### src/rtl/echo_cancel_sequencer.sv
// Sample-rate sequencer for the echo-cancel datapath: divider tick -> capture -> LOAD/FILTER/ERROR/[UPDATE]/DONE.
// Tick to out_valid is TAP_LENGTH+3 cycles (2*TAP_LENGTH+3 when adapting); no backpressure, ticks while busy are dropped and flag overrun.
module echo_cancel_sequencer #(
  parameter int DATA_WIDTH = 16,
  parameter int TAP_LENGTH = 64,
  parameter int SAMPLE_DIV = 12500
) (
  input  logic                          clk,
  input  logic                          rst,
  input  logic                          run,
  input  logic                          adapt_en,
  input  logic                          ovr_clr,
  input  logic [DATA_WIDTH-1:0]         sample_in,
  input  logic [DATA_WIDTH-1:0]         echo_in,
  output logic [DATA_WIDTH-1:0]         x_out,
  output logic [DATA_WIDTH-1:0]         d_out,
  output logic                          shift_en,
  output logic                          mac_clr,
  output logic                          mac_en,
  output logic [$clog2(TAP_LENGTH)-1:0] tap_addr,
  output logic                          err_latch,
  output logic                          coef_we,
  output logic                          out_valid,
  output logic                          busy,
  output logic                          overrun,
  output logic [15:0]                   sample_cnt
);

  localparam int AW    = $clog2(TAP_LENGTH);
  localparam int DIV_W = $clog2(SAMPLE_DIV);

  localparam logic [AW-1:0]    TAP_LAST = AW'(TAP_LENGTH - 1);
  localparam logic [AW-1:0]    TAP_ONE  = AW'(1);
  localparam logic [DIV_W-1:0] DIV_LAST = DIV_W'(SAMPLE_DIV - 1);
  localparam logic [DIV_W-1:0] DIV_ONE  = DIV_W'(1);

  typedef enum logic [2:0] {
    IDLE,
    LOAD,
    FILTER,
    ERROR,
    UPDATE,
    DONE
  } state_t;

  state_t          state;
  logic [DIV_W-1:0] div_cnt;
  logic [AW-1:0]    tap_cnt;
  logic             adapt_q;
  logic             tick;

  assign tick = run && (div_cnt == DIV_LAST);

  // Sample-rate divider; stopping run only freezes ticks, never the sequence.
  always_ff @(posedge clk) begin
    if (!rst) begin
      div_cnt <= '0;
    end else if (!run || (div_cnt == DIV_LAST)) begin
      div_cnt <= '0;
    end else begin
      div_cnt <= div_cnt + DIV_ONE;
    end
  end

  always_ff @(posedge clk) begin
    if (!rst) begin
      state      <= IDLE;
      tap_cnt    <= '0;
      adapt_q    <= 1'b0;
      x_out      <= '0;
      d_out      <= '0;
      shift_en   <= 1'b0;
      mac_clr    <= 1'b0;
      mac_en     <= 1'b0;
      tap_addr   <= '0;
      err_latch  <= 1'b0;
      coef_we    <= 1'b0;
      out_valid  <= 1'b0;
      busy       <= 1'b0;
      overrun    <= 1'b0;
      sample_cnt <= '0;
    end else begin
      shift_en  <= 1'b0;
      mac_clr   <= 1'b0;
      mac_en    <= 1'b0;
      tap_addr  <= '0;
      err_latch <= 1'b0;
      coef_we   <= 1'b0;
      out_valid <= 1'b0;

      // A dropped tick outranks a simultaneous clear.
      if (ovr_clr) begin
        overrun <= 1'b0;
      end
      if (tick && (state != IDLE)) begin
        overrun <= 1'b1;
      end

      case (state)
        IDLE: begin
          if (tick) begin
            x_out    <= sample_in;
            d_out    <= echo_in;
            adapt_q  <= adapt_en;
            shift_en <= 1'b1;
            mac_clr  <= 1'b1;
            busy     <= 1'b1;
            state    <= LOAD;
          end
        end

        LOAD: begin
          tap_cnt  <= '0;
          mac_en   <= 1'b1;
          tap_addr <= '0;
          state    <= FILTER;
        end

        FILTER: begin
          if (tap_cnt == TAP_LAST) begin
            tap_cnt   <= '0;
            err_latch <= 1'b1;
            state     <= ERROR;
          end else begin
            tap_cnt  <= tap_cnt + TAP_ONE;
            mac_en   <= 1'b1;
            tap_addr <= tap_cnt + TAP_ONE;
          end
        end

        ERROR: begin
          tap_cnt <= '0;
          if (adapt_q) begin
            coef_we  <= 1'b1;
            tap_addr <= '0;
            state    <= UPDATE;
          end else begin
            out_valid  <= 1'b1;
            sample_cnt <= sample_cnt + 16'd1;
            state      <= DONE;
          end
        end

        UPDATE: begin
          if (tap_cnt == TAP_LAST) begin
            tap_cnt    <= '0;
            out_valid  <= 1'b1;
            sample_cnt <= sample_cnt + 16'd1;
            state      <= DONE;
          end else begin
            tap_cnt  <= tap_cnt + TAP_ONE;
            coef_we  <= 1'b1;
            tap_addr <= tap_cnt + TAP_ONE;
          end
        end

        DONE: begin
          busy  <= 1'b0;
          state <= IDLE;
        end

        default: begin
          busy  <= 1'b0;
          state <= IDLE;
        end
      endcase
    end
  end

endmodule

### config.mk
export PLATFORM = ihp-sg13g2
export DESIGN_NAME = echo_cancel_sequencer
export DESIGN_NICKNAME = d
export VERILOG_FILES = /design/src/rtl/echo_cancel_sequencer.sv
export SDC_FILE = /design/constraint.sdc
export NUM_CORES = 1
export LEC_CHECK = 0
export ABC_AREA = 1
export BUFFER_PORTS_ARGS = -buffer_cell sg13g2_buf_2
export CORE_ASPECT_RATIO = 0.8
export CORE_UTILIZATION = 41
export CTS_BUF_LIST = sg13g2_buf_4
export CTS_CLUSTER_DIAMETER = 100
export CTS_CLUSTER_SIZE = 7
export DETAILED_ROUTE_END_ITERATION = 7
export PLACE_DENSITY = 0.68
export SETUP_SLACK_MARGIN = 0.2
export SLEW_MARGIN = 20
export SYNTH_ARGS = -nofsm -noshare
export SYNTH_HDL_FRONTEND = slang
export SYNTH_SLANG_ARGS = --single-unit
### constraint.sdc
create_clock -name clk -period 1.8 [get_ports clk]
set_input_delay 0.54 -clock clk [delete_from_list [all_inputs] [get_ports clk]]
set_output_delay 0.54 -clock clk [all_outputs]
set_load 0.05 [all_outputs]
==> results.sh, run 1 <==
export IMPL_status="finished with violations"
export IMPL_violations="fanout limit"
export IMPL_nNetsFinal=665
export IMPL_place_inst=607
export IMPL_grt_ovfl_total=0
export IMPL_nWellTaps=0
export IMPL_portBuffers=98
export IMPL_r2r_end="x_out[15]"
export IMPL_post_route_cell_area_um2=8780
export IMPL_ys_types=24
export IMPL_start_util=0.422
export IMPL_drive_above_1_share=0.239
export IMPL_synth_area_leaders="dfrbpq_1 60%, inv_1 6.0%, nor2_1 5.0%, a21oi_1 5.0%, o21ai_1 4.7%"
export IMPL_dp_hpwl_um=10000
export IMPL_wirelength_metal2_um=6630
export IMPL_io_pins=99
export IMPL_avgViaCountPerCell=4.92
export IMPL_hold_slack_ps=290
export IMPL_layout_commonest_cell="buf_2"
export IMPL_slowest_stage="dfrbpq_1"
export IMPL_cp_end_kind="register"
export IMPL_die_y_um=151
export IMPL_grt_use_total=0.0634
export IMPL_slew_headroom=0.883
export IMPL_critPathKind="reg2reg"
export IMPL_yosys_warnings=1
export IMPL_cellPowerDensity_nw_per_um2=397
export IMPL_maxCapViolations=0
export IMPL_rsz0062_at_grt="no"
export IMPL_synthesis_area_um2=6910
export IMPL_finalHoldViolations=0
export IMPL_yosysSeqAreaShare=0.602
export IMPL_detail_route_antenna_nets=0
export IMPL_path_max_fanout=8
export IMPL_crit_family="simple AND/OR/NAND/NOR gates"
export IMPL_tightest_slew_ps=293
export IMPL_syn_inst=420
export IMPL_core_um2=16400
export IMPL_slew_violations=0
export IMPL_instances_no_fill=637
export IMPL_dpl_cell_area_um2=8430
export IMPL_vias=3133
export IMPL_die_x_um=180
export IMPL_max_freq_mhz=695
export IMPL_wire_per_inst_um=19.7
export IMPL_min_from="x_out[0]"
export IMPL_min_path_type="reg2reg"
export IMPL_hold_depth=2
export IMPL_fin_ws_ps=361
export IMPL_dp_slack_ps=292
export IMPL_route_detailed_drc=0
export IMPL_antenna_found_initial=0
export IMPL_dr_pass1_iters=4
export IMPL_path_buf_inv=4
export IMPL_peakVddDrop_uv=4620
export IMPL_worstPathCellList="nand2_2, inv_1, nand2_1, nor4_2, nand3_1, nor2b_1, nand2_1, buf_4, buf_2, buf_1, a21oi_1"
export IMPL_cts_htree_levels=4
export IMPL_clock_latency_ps=290
export IMPL_wl_um=12600
export IMPL_place_congestion=0.543
export IMPL_min_to="x_out[0]"
export IMPL_area_delta_synth_final_pct=27.0
export IMPL_finalSetupTns_ps=0
export IMPL_cts_max_path_buffers=2
export IMPL_clock_sinks=85
export IMPL_grt_pass1_vias=3215
export IMPL_yosysTopAreaCellShare=0.602
export IMPL_grt_pass1_wl_um=19800
export IMPL_avgSynthCellArea_um2=16.5
export IMPL_wl_metal3_um=5790
export IMPL_holdBufCountCts=0
export IMPL_r2r_start="div_cnt[0]"
export IMPL_drtIter0Drc=122
export IMPL_cts_buffers=17
export IMPL_period_share=0.799
export IMPL_rrSetupSlack_ps=360
export IMPL_critPathLaunchType="register"
export IMPL_cts_tree="built"
export IMPL_rows=30
export IMPL_clk_pin_slew_ps=50
export IMPL_p_leak_nw=502
export IMPL_crit_arrival_ps=1590
export IMPL_cpMostUsedCell="nand2_1"
export IMPL_worstPathRequired_ps=1960
export IMPL_synth_top_area_cell="dfrbpq_1"
export IMPL_synth_seq_cells=85
export IMPL_skew_ps=7.99
export IMPL_final_cell_mix="106 x buf_2, 87 x inv_1, 85 x dfrbpq_1, 85 x tiehi, 48 x nor2_1"
export IMPL_cts_root_buffer="buf_4"
export IMPL_dieArea_um2=27200
export IMPL_post_route_min_period_ps=1440
export IMPL_diodes=0
export IMPL_grt_max_degree=17
export IMPL_drv_fanout=1
export IMPL_slowest_delay_ps=220
export IMPL_r2r_cells=11
export IMPL_finalSetupViolCount=0
export IMPL_dr_wl_metal4_um=147
==> final cells by class <==
type | instances | area, um2
clock buffer | 17 | 247
clock inverter | 11 | 59.9
fill | 979 | 7600
inverter | 78 | 428
multi-input combinational | 240 | 2190
sequential | 85 | 4160
tie | 85 | 617
timing repair buffer | 121 | 1080
==> logic make-up after synthesis <==
group	Yosys count	share of synthesized area
AO/OA/AOI/OAI	74	0.0971
other	1	0.00105
AND/OR/NAND/NOR	164	0.214
flip-flops	85	0.602
buffers and inverters	94	0.0816
XOR/XNOR	2	0.00420
==> sequential cells by signal (all words and copies together) (netlist names), 3 cells and up <==
signal,flops
sample_cnt,16
tap_cnt,6
d_out,16
tap_addr,6
x_out,16
state,3
div_cnt,14
==> cell usage after synthesis <==
cell type / count
nor2b_2: 5
buf_4: 2
nand3_1: 12
a21oi_1: 38
nor2_1: 48
inv_1: 76
nor3_2: 6
nand2_1: 19
buf_1: 11
nand2b_1: 8
nor4_1: 6
nor2_2: 3
nor3_1: 34
nand2_2: 10
inv_2: 2
and2_1: 1
nand2b_2: 1
nor2b_1: 5
xnor2_1: 2
buf_2: 3
nand4_1: 6
o21ai_1: 36
tiehi: 1
dfrbpq_1: 85
==> where the power goes <==
| group | switching, mW | internal, mW |
|---|---|---|
| Sequential | 0.00732 | 2.56 |
| Clock | 0.432 | 0.363 |
| Combinational | 0.0823 | 0.0410 |
==> worst max path at each step <==
stage / from / slack [ps] / cells after the start / endpoint
floorplan: sample_cnt[0] / 400 / 10 / sample_cnt[14]
global placement: run / 400 / 7 / d_out[14]
detailed placement: div_cnt[0] / 290 / 11 / x_out[15]
CTS: div_cnt[0] / 260 / 11 / x_out[15]
global route: div_cnt[0] / 200 / 11 / x_out[15]
finish: div_cnt[0] / 360 / 11 / x_out[15]
==> worst reg2reg max path, stage delays in order (launching register included) <==
cell and delay, ps:
dfrbpq_1 220, nand2_2 90, inv_1 60, nand2_1 90
nor4_2 120, nand3_1 120, nor2b_1 100, nand2_1 90
buf_4 110, buf_2 110, buf_1 100, a21oi_1 90
==> routing by layer <==
metal / share of wire / track usage / vias up
Metal3: 0.46 / 0.106 / 43
Metal4: 0.012 / 0 / 0
Metal1: - / - / 1758
Metal2: 0.53 / 0.155 / 1332
Metal5: 0 / 0 / -
==> timing repair <==
item | in CTS | in global routing
hold endpoints to repair | 0 | 0
resized for setup | 0 | 9
endpoints found under the setup margin | 0 | 30
setup buffers | 0 | 2
==> per-stage QoR <==
step / util / total power, mW
4_1_cts: 0.533 / 3.52
5_1_grt: 0.536 / 3.61
3_5_place_dp: 0.515 / 2.73
6_report: 0.536 / 3.49
2_1_floorplan: - / 2.68
3_3_place_gp: 0.515 / 2.72
Note: power is estimated with default switching activity, not from simulation.
==> inputs of run 2 (changes only) <==
- PLACE_DENSITY: 0.68 -> 0.7
- clock period: 1.8 -> 1.3 ns (I/O delays scaled with it)
==> results.sh, run 2 (same netlist as run 1, synthesis figures left out) <==
export IMPL_violations="fanout limit, setup timing"
export IMPL_clock_sinks=85
export IMPL_io_pins=99
export IMPL_place_congestion=0.515
export IMPL_cts_root_buffer="buf_4"
export IMPL_diodes=0
export IMPL_holdBufCountCts=0
export IMPL_peakVddDrop_uv=5260
export IMPL_detail_route_antenna_nets=0
export IMPL_vias=3580
export IMPL_cellPowerDensity_nw_per_um2=463
export IMPL_crit_arrival_ps=1540
export IMPL_grt_max_degree=17
export IMPL_wirelength_metal2_um=9000
export IMPL_area_delta_synth_final_pct=52.6
export IMPL_worstPathRequired_ps=1470
export IMPL_final_cell_mix="104 x buf_2, 85 x tiehi, 77 x inv_1"
export IMPL_portBuffers=98
export IMPL_r2r_start="div_cnt[1]"
export IMPL_hold_slack_ps=289
export IMPL_r2r_cells=16
export IMPL_skew_ps=8.47
export IMPL_max_freq_mhz=725
export IMPL_critPathKind="reg2reg"
export IMPL_finalHoldViolations=0
export IMPL_start_util=0.422
export IMPL_cts_buffers=17
export IMPL_grt_pass1_wl_um=22500
export IMPL_min_to="x_out[0]"
export IMPL_maxCapViolations=0
export IMPL_slew_violations=0
export IMPL_cts_htree_levels=4
export IMPL_drtIter0Drc=184
export IMPL_post_route_min_period_ps=1380
export IMPL_status="finished with violations"
export IMPL_final_core_util=0.644
export IMPL_slew_headroom=0.908
export IMPL_antenna_found_initial=0
export IMPL_grt_use_total=0.0718
export IMPL_min_path_type="reg2reg"
export IMPL_dpl_cell_area_um2=8780
export IMPL_core_um2=16400
export IMPL_tightest_slew_ps=231
export IMPL_wl_metal3_um=5380
export IMPL_rows=30
export IMPL_grt_pass1_vias=3570
export IMPL_finalSetupTns_ps=-1150
export IMPL_rrSetupSlack_ps=-80
export IMPL_hold_depth=2
export IMPL_cts_max_path_buffers=2
export IMPL_clock_latency_ps=280
export IMPL_dr_pass1_iters=4
export IMPL_route_detailed_drc=0
export IMPL_cts_tree="built"
export IMPL_critPathLaunchType="register"
export IMPL_avgViaCountPerCell=4.83
export IMPL_die_y_um=151
export IMPL_layout_commonest_cell="buf_2"
export IMPL_min_from="x_out[0]"
export IMPL_dr_wl_metal4_um=422
export IMPL_nNetsFinal=765
export IMPL_post_route_cell_area_um2=10600
export IMPL_critPathLaunch="div_cnt[1]"
export IMPL_finalSetupViolCount=43
export IMPL_drive_above_1_share=0.389
export IMPL_rsz0062_at_grt="yes"
export IMPL_r2r_end="div_cnt[3]"
export IMPL_wl_um=14800
export IMPL_dieArea_um2=27200
export IMPL_wire_per_inst_um=20.0
export IMPL_p_leak_nw=432
export IMPL_period_share=1.06
export IMPL_nWellTaps=0
export IMPL_clk_pin_slew_ps=50
export IMPL_die_x_um=180
export IMPL_largest_registers="d_out x16, sample_cnt x16, x_out x16"
export IMPL_cp_end_kind="register"
export IMPL_dp_hpwl_um=10200
export IMPL_grt_ovfl_total=0
export IMPL_drv_fanout=1
export IMPL_path_max_fanout=3
export IMPL_fin_ws_ps=-79.2
==> run 2: cell count changes in the layout (fill, tap and decap cells not counted), moves of 10 or more <==
cell | before | now
nor3_1 | 34 | 8
nor2_1 | 48 | 21
buf_8 | 0 | 29
dfrbpq_1 | 85 | 68
nor3_2 | 6 | 32
dfrbpq_2 | 0 | 17
buf_1 | 14 | 76
inv_1 | 87 | 77
inv_2 | 2 | 13
nor2_2 | 3 | 30
==> run 2: how the worst max path moves through the flow <==
stage / to / slack, ps
floorplan: sample_cnt[14] / 40
global placement: x_out[8] / 30
detailed placement: sample_cnt[13] / -40
CTS: d_out[6] / -30
global route: div_cnt[12] / -200
finish: div_cnt[3] / -80
==> run 2: area by class of cell <==
type / instances / area [um2]
fillers: 843 / 5830
tie cells: 85 / 617
repair buffers: 221 / 2410
flip-flops and latches: 85 / 4190
clock buffers: 17 / 247
multi-input cells: 240 / 2530
clock inverters: 15 / 81.6
inverters: 78 / 464
==> run 2: critical path: stages (launching register included) <==
cell and delay [ps]:
dfrbpq_2 200, nand2_2 80, nor2_2 80, buf_1 80, buf_2 70, buf_1 60, buf_1 60, buf_1 70
buf_1 70, buf_1 60, buf_1 60, buf_1 70, buf_1 70, buf_1 60, buf_2 70, nor2_2 40
nor3_2 80
==> run 2: metal layers <==
metal / up-vias / GRT usage / share of wire
Metal5: - / 0 / 0.00081
Metal2: 1536 / 0.203 / 0.61
Metal3: 81 / 0.0993 / 0.36
Metal4: 2 / 0 / 0.028
Metal1: 1961 / - / -
==> run 2: repair_timing <==
item | CTS | global route
pin swaps | 31 | 40
setup endpoints to repair | 60 | 91
setup buffers | 56 | 22
gates resized for setup | 67 | 97
==> run 2: where the power goes <==
| part | internal (mW) | switching (mW) |
|---|---|---|
| registers | 3.55 | 0.00917 |
| clock network | 0.512 | 0.610 |
| logic | 0.0746 | 0.132 |
| total | 4.14 | 0.751 |
==> run 2: metrics by stage <==
step                setup slack (ps)  cells  power, mW
floorplan                       37.7    504       3.71
global placement                27.5    631       3.78
detailed placement             -39.8    631       3.79
CTS                            -30.3    719       4.91
global route                    -202    741       5.07
finish                         -79.2    741       4.89
==> inputs of run 3 (changes only) <==
- PLACE_DENSITY: 0.7 -> 0.68
- clock period: 1.3 -> 1.4 ns (I/O delays scaled with it)
==> results.sh, run 3 (same netlist as run 1, synthesis figures left out) <==
export IMPL_max_freq_mhz=663
export IMPL_wirelength_metal2_um=9230
export IMPL_finalSetupViolCount=20
export IMPL_p_comb_frac=0.041
export IMPL_wl_um=15200
export IMPL_detail_route_antenna_nets=0
export IMPL_cts_tree="built"
export IMPL_path_buf_inv=14
export IMPL_period_share=1.08
export IMPL_p_leak_nw=434
export IMPL_drtIter0Drc=175
export IMPL_dieArea_um2=27200
export IMPL_cts_buffers=17
export IMPL_min_path_type="reg2reg"
export IMPL_grt_pass1_wl_um=21700
export IMPL_grt_pass1_vias=3448
export IMPL_rsz0062_at_grt="yes"
export IMPL_final_cell_mix="116 x buf_2, 85 x tiehi, 82 x inv_1, 82 x buf_1, 73 x dfrbpq_1"
export IMPL_fin_ws_ps=-109
export IMPL_place_congestion=0.502
export IMPL_avgViaCountPerCell=4.87
export IMPL_slowest_stage="dfrbpq_2"
export IMPL_post_route_min_period_ps=1510
export IMPL_crit_arrival_ps=1680
export IMPL_cp_end_kind="register"
export IMPL_maxCapViolations=0
export IMPL_p_sw_frac=0.157
export IMPL_wire_per_inst_um=20.6
export IMPL_clock_latency_ps=290
export IMPL_die_x_um=180
export IMPL_skew_ps=9.55
export IMPL_slew_violations=0
export IMPL_portBuffers=98
export IMPL_finalHoldViolations=0
export IMPL_instances_no_fill=739
export IMPL_rows=30
export IMPL_worstPathCellList="nand2_2, buf_2, buf_2, buf_2, buf_2, buf_1, buf_1, buf_1, buf_1, buf_1, buf_1, buf_1, buf_2, buf_2, buf_2, nand2_2, a21oi_2"
export IMPL_path_max_fanout=3
export IMPL_post_route_cell_area_um2=10300
export IMPL_wl_metal3_um=5670
export IMPL_nNetsFinal=763
export IMPL_cts_root_buffer="buf_4"
export IMPL_clockPowerShare=0.233
export IMPL_clock_sinks=85
export IMPL_diodes=0
export IMPL_p_seq_frac=0.726
export IMPL_critPathLaunchType="register"
export IMPL_core_um2=16400
export IMPL_place_inst=616
export IMPL_final_core_util=0.629
export IMPL_antenna_found_initial=0
export IMPL_grt_use_total=0.0700
export IMPL_die_y_um=151
export IMPL_slowest_delay_ps=190
export IMPL_cts_htree_levels=4
export IMPL_p_int_mw=3.84
export IMPL_critPathKind="reg2reg"
export IMPL_power_switching_mw=0.715
export IMPL_grt_ovfl_total=0
export IMPL_drv_fanout=1
export IMPL_dr_wl_metal4_um=316
export IMPL_crit_family="buffers and inverters"
export IMPL_clk_pin_slew_ps=50
export IMPL_area_delta_synth_final_pct=49.0
export IMPL_largest_registers="d_out x16, sample_cnt x16, x_out x16"
export IMPL_peakVddDrop_uv=6960
export IMPL_start_util=0.422
export IMPL_slew_headroom=0.932
export IMPL_cellPowerDensity_nw_per_um2=442
export IMPL_cts_max_path_buffers=2
export IMPL_tightest_slew_ps=171
export IMPL_worstPathRequired_ps=1570
export IMPL_dpl_cell_area_um2=8610
export IMPL_violations="fanout limit, setup timing"
export IMPL_io_pins=99
export IMPL_dp_hpwl_um=10200
export IMPL_vias=3598
export IMPL_grt_max_degree=17
export IMPL_status="finished with violations"
export IMPL_layout_commonest_cell="buf_2"
export IMPL_route_detailed_drc=0
export IMPL_drive_above_1_share=0.338
export IMPL_dr_pass1_iters=4
export IMPL_nWellTaps=0
export IMPL_hold_slack_ps=290
==> run 3: changes by cell type in the layout (fill, tap and decap cells not counted), sizes merged <==
cell	delta
buf	-2
==> run 3: path summary, 6_finish.rpt <==
path | start | to | slack, ps | cells past startpoint
max | div_cnt[1] | div_cnt[2] | -110 | 17
min | d_out[12] | d_out[12] | 290 | 2
max reg2reg | div_cnt[1] | div_cnt[2] | -110 | 17
min reg2reg | d_out[12] | d_out[12] | 290 | 2
==> run 3: power by group through the flow <==
stage               registers [mW]  logic [mW]  clock network [mW]
floorplan                     3.36      0.0873                   0
global placement              3.35       0.157                   0
detailed placement            3.35       0.160                   0
CTS                           3.30       0.167                1.10
global route                  3.30       0.208                1.20
finish                        3.31       0.185                1.06
==> run 3: final cells by class <==
| class | instances | area (um2) |
|---|---|---|
| clock buffer | 17 | 247 |
| multi-input combinational | 240 | 2420 |
| inverter | 78 | 455 |
| clock inverter | 15 | 81.6 |
| timing repair buffer | 219 | 2300 |
| sequential | 85 | 4190 |
| tie | 85 | 617 |
| fill | 888 | 6080 |
==> run 3: through the flow <==
stage	setup TNS, ps	setup slack (ps)	power [mW]
finish	-356	-109	4.55
global route	-4140	-182	4.71
global placement	0	35.8	3.51
detailed placement	-152	-25.7	3.51
floorplan	0	129	3.44
CTS	0	61.9	4.57
==> run 3: what timing repair did <==
item,in CTS,in global routing
setup buffers,54,37
pin swaps,16,35
gates resized for setup,23,91
hold buffers,0,0
setup endpoints to repair,47,65
==> run 3: worst min-delay path, delay by kind of cell, from the launching register on <==
kind / cells / cell delay, ps
flip-flops: 1 / 180
buffers and inverters: 1 / 30
AO/OA/AOI/OAI: 1 / 50
==> run 3: per-layer routing <==
layer	global-route usage	share of wire	vias to the layer above
Metal1	-	-	1957
Metal2	0.197	0.61	1558
Metal3	0.0980	0.37	81
Metal4	0	0.021	2
Metal5	0	0.00026	-
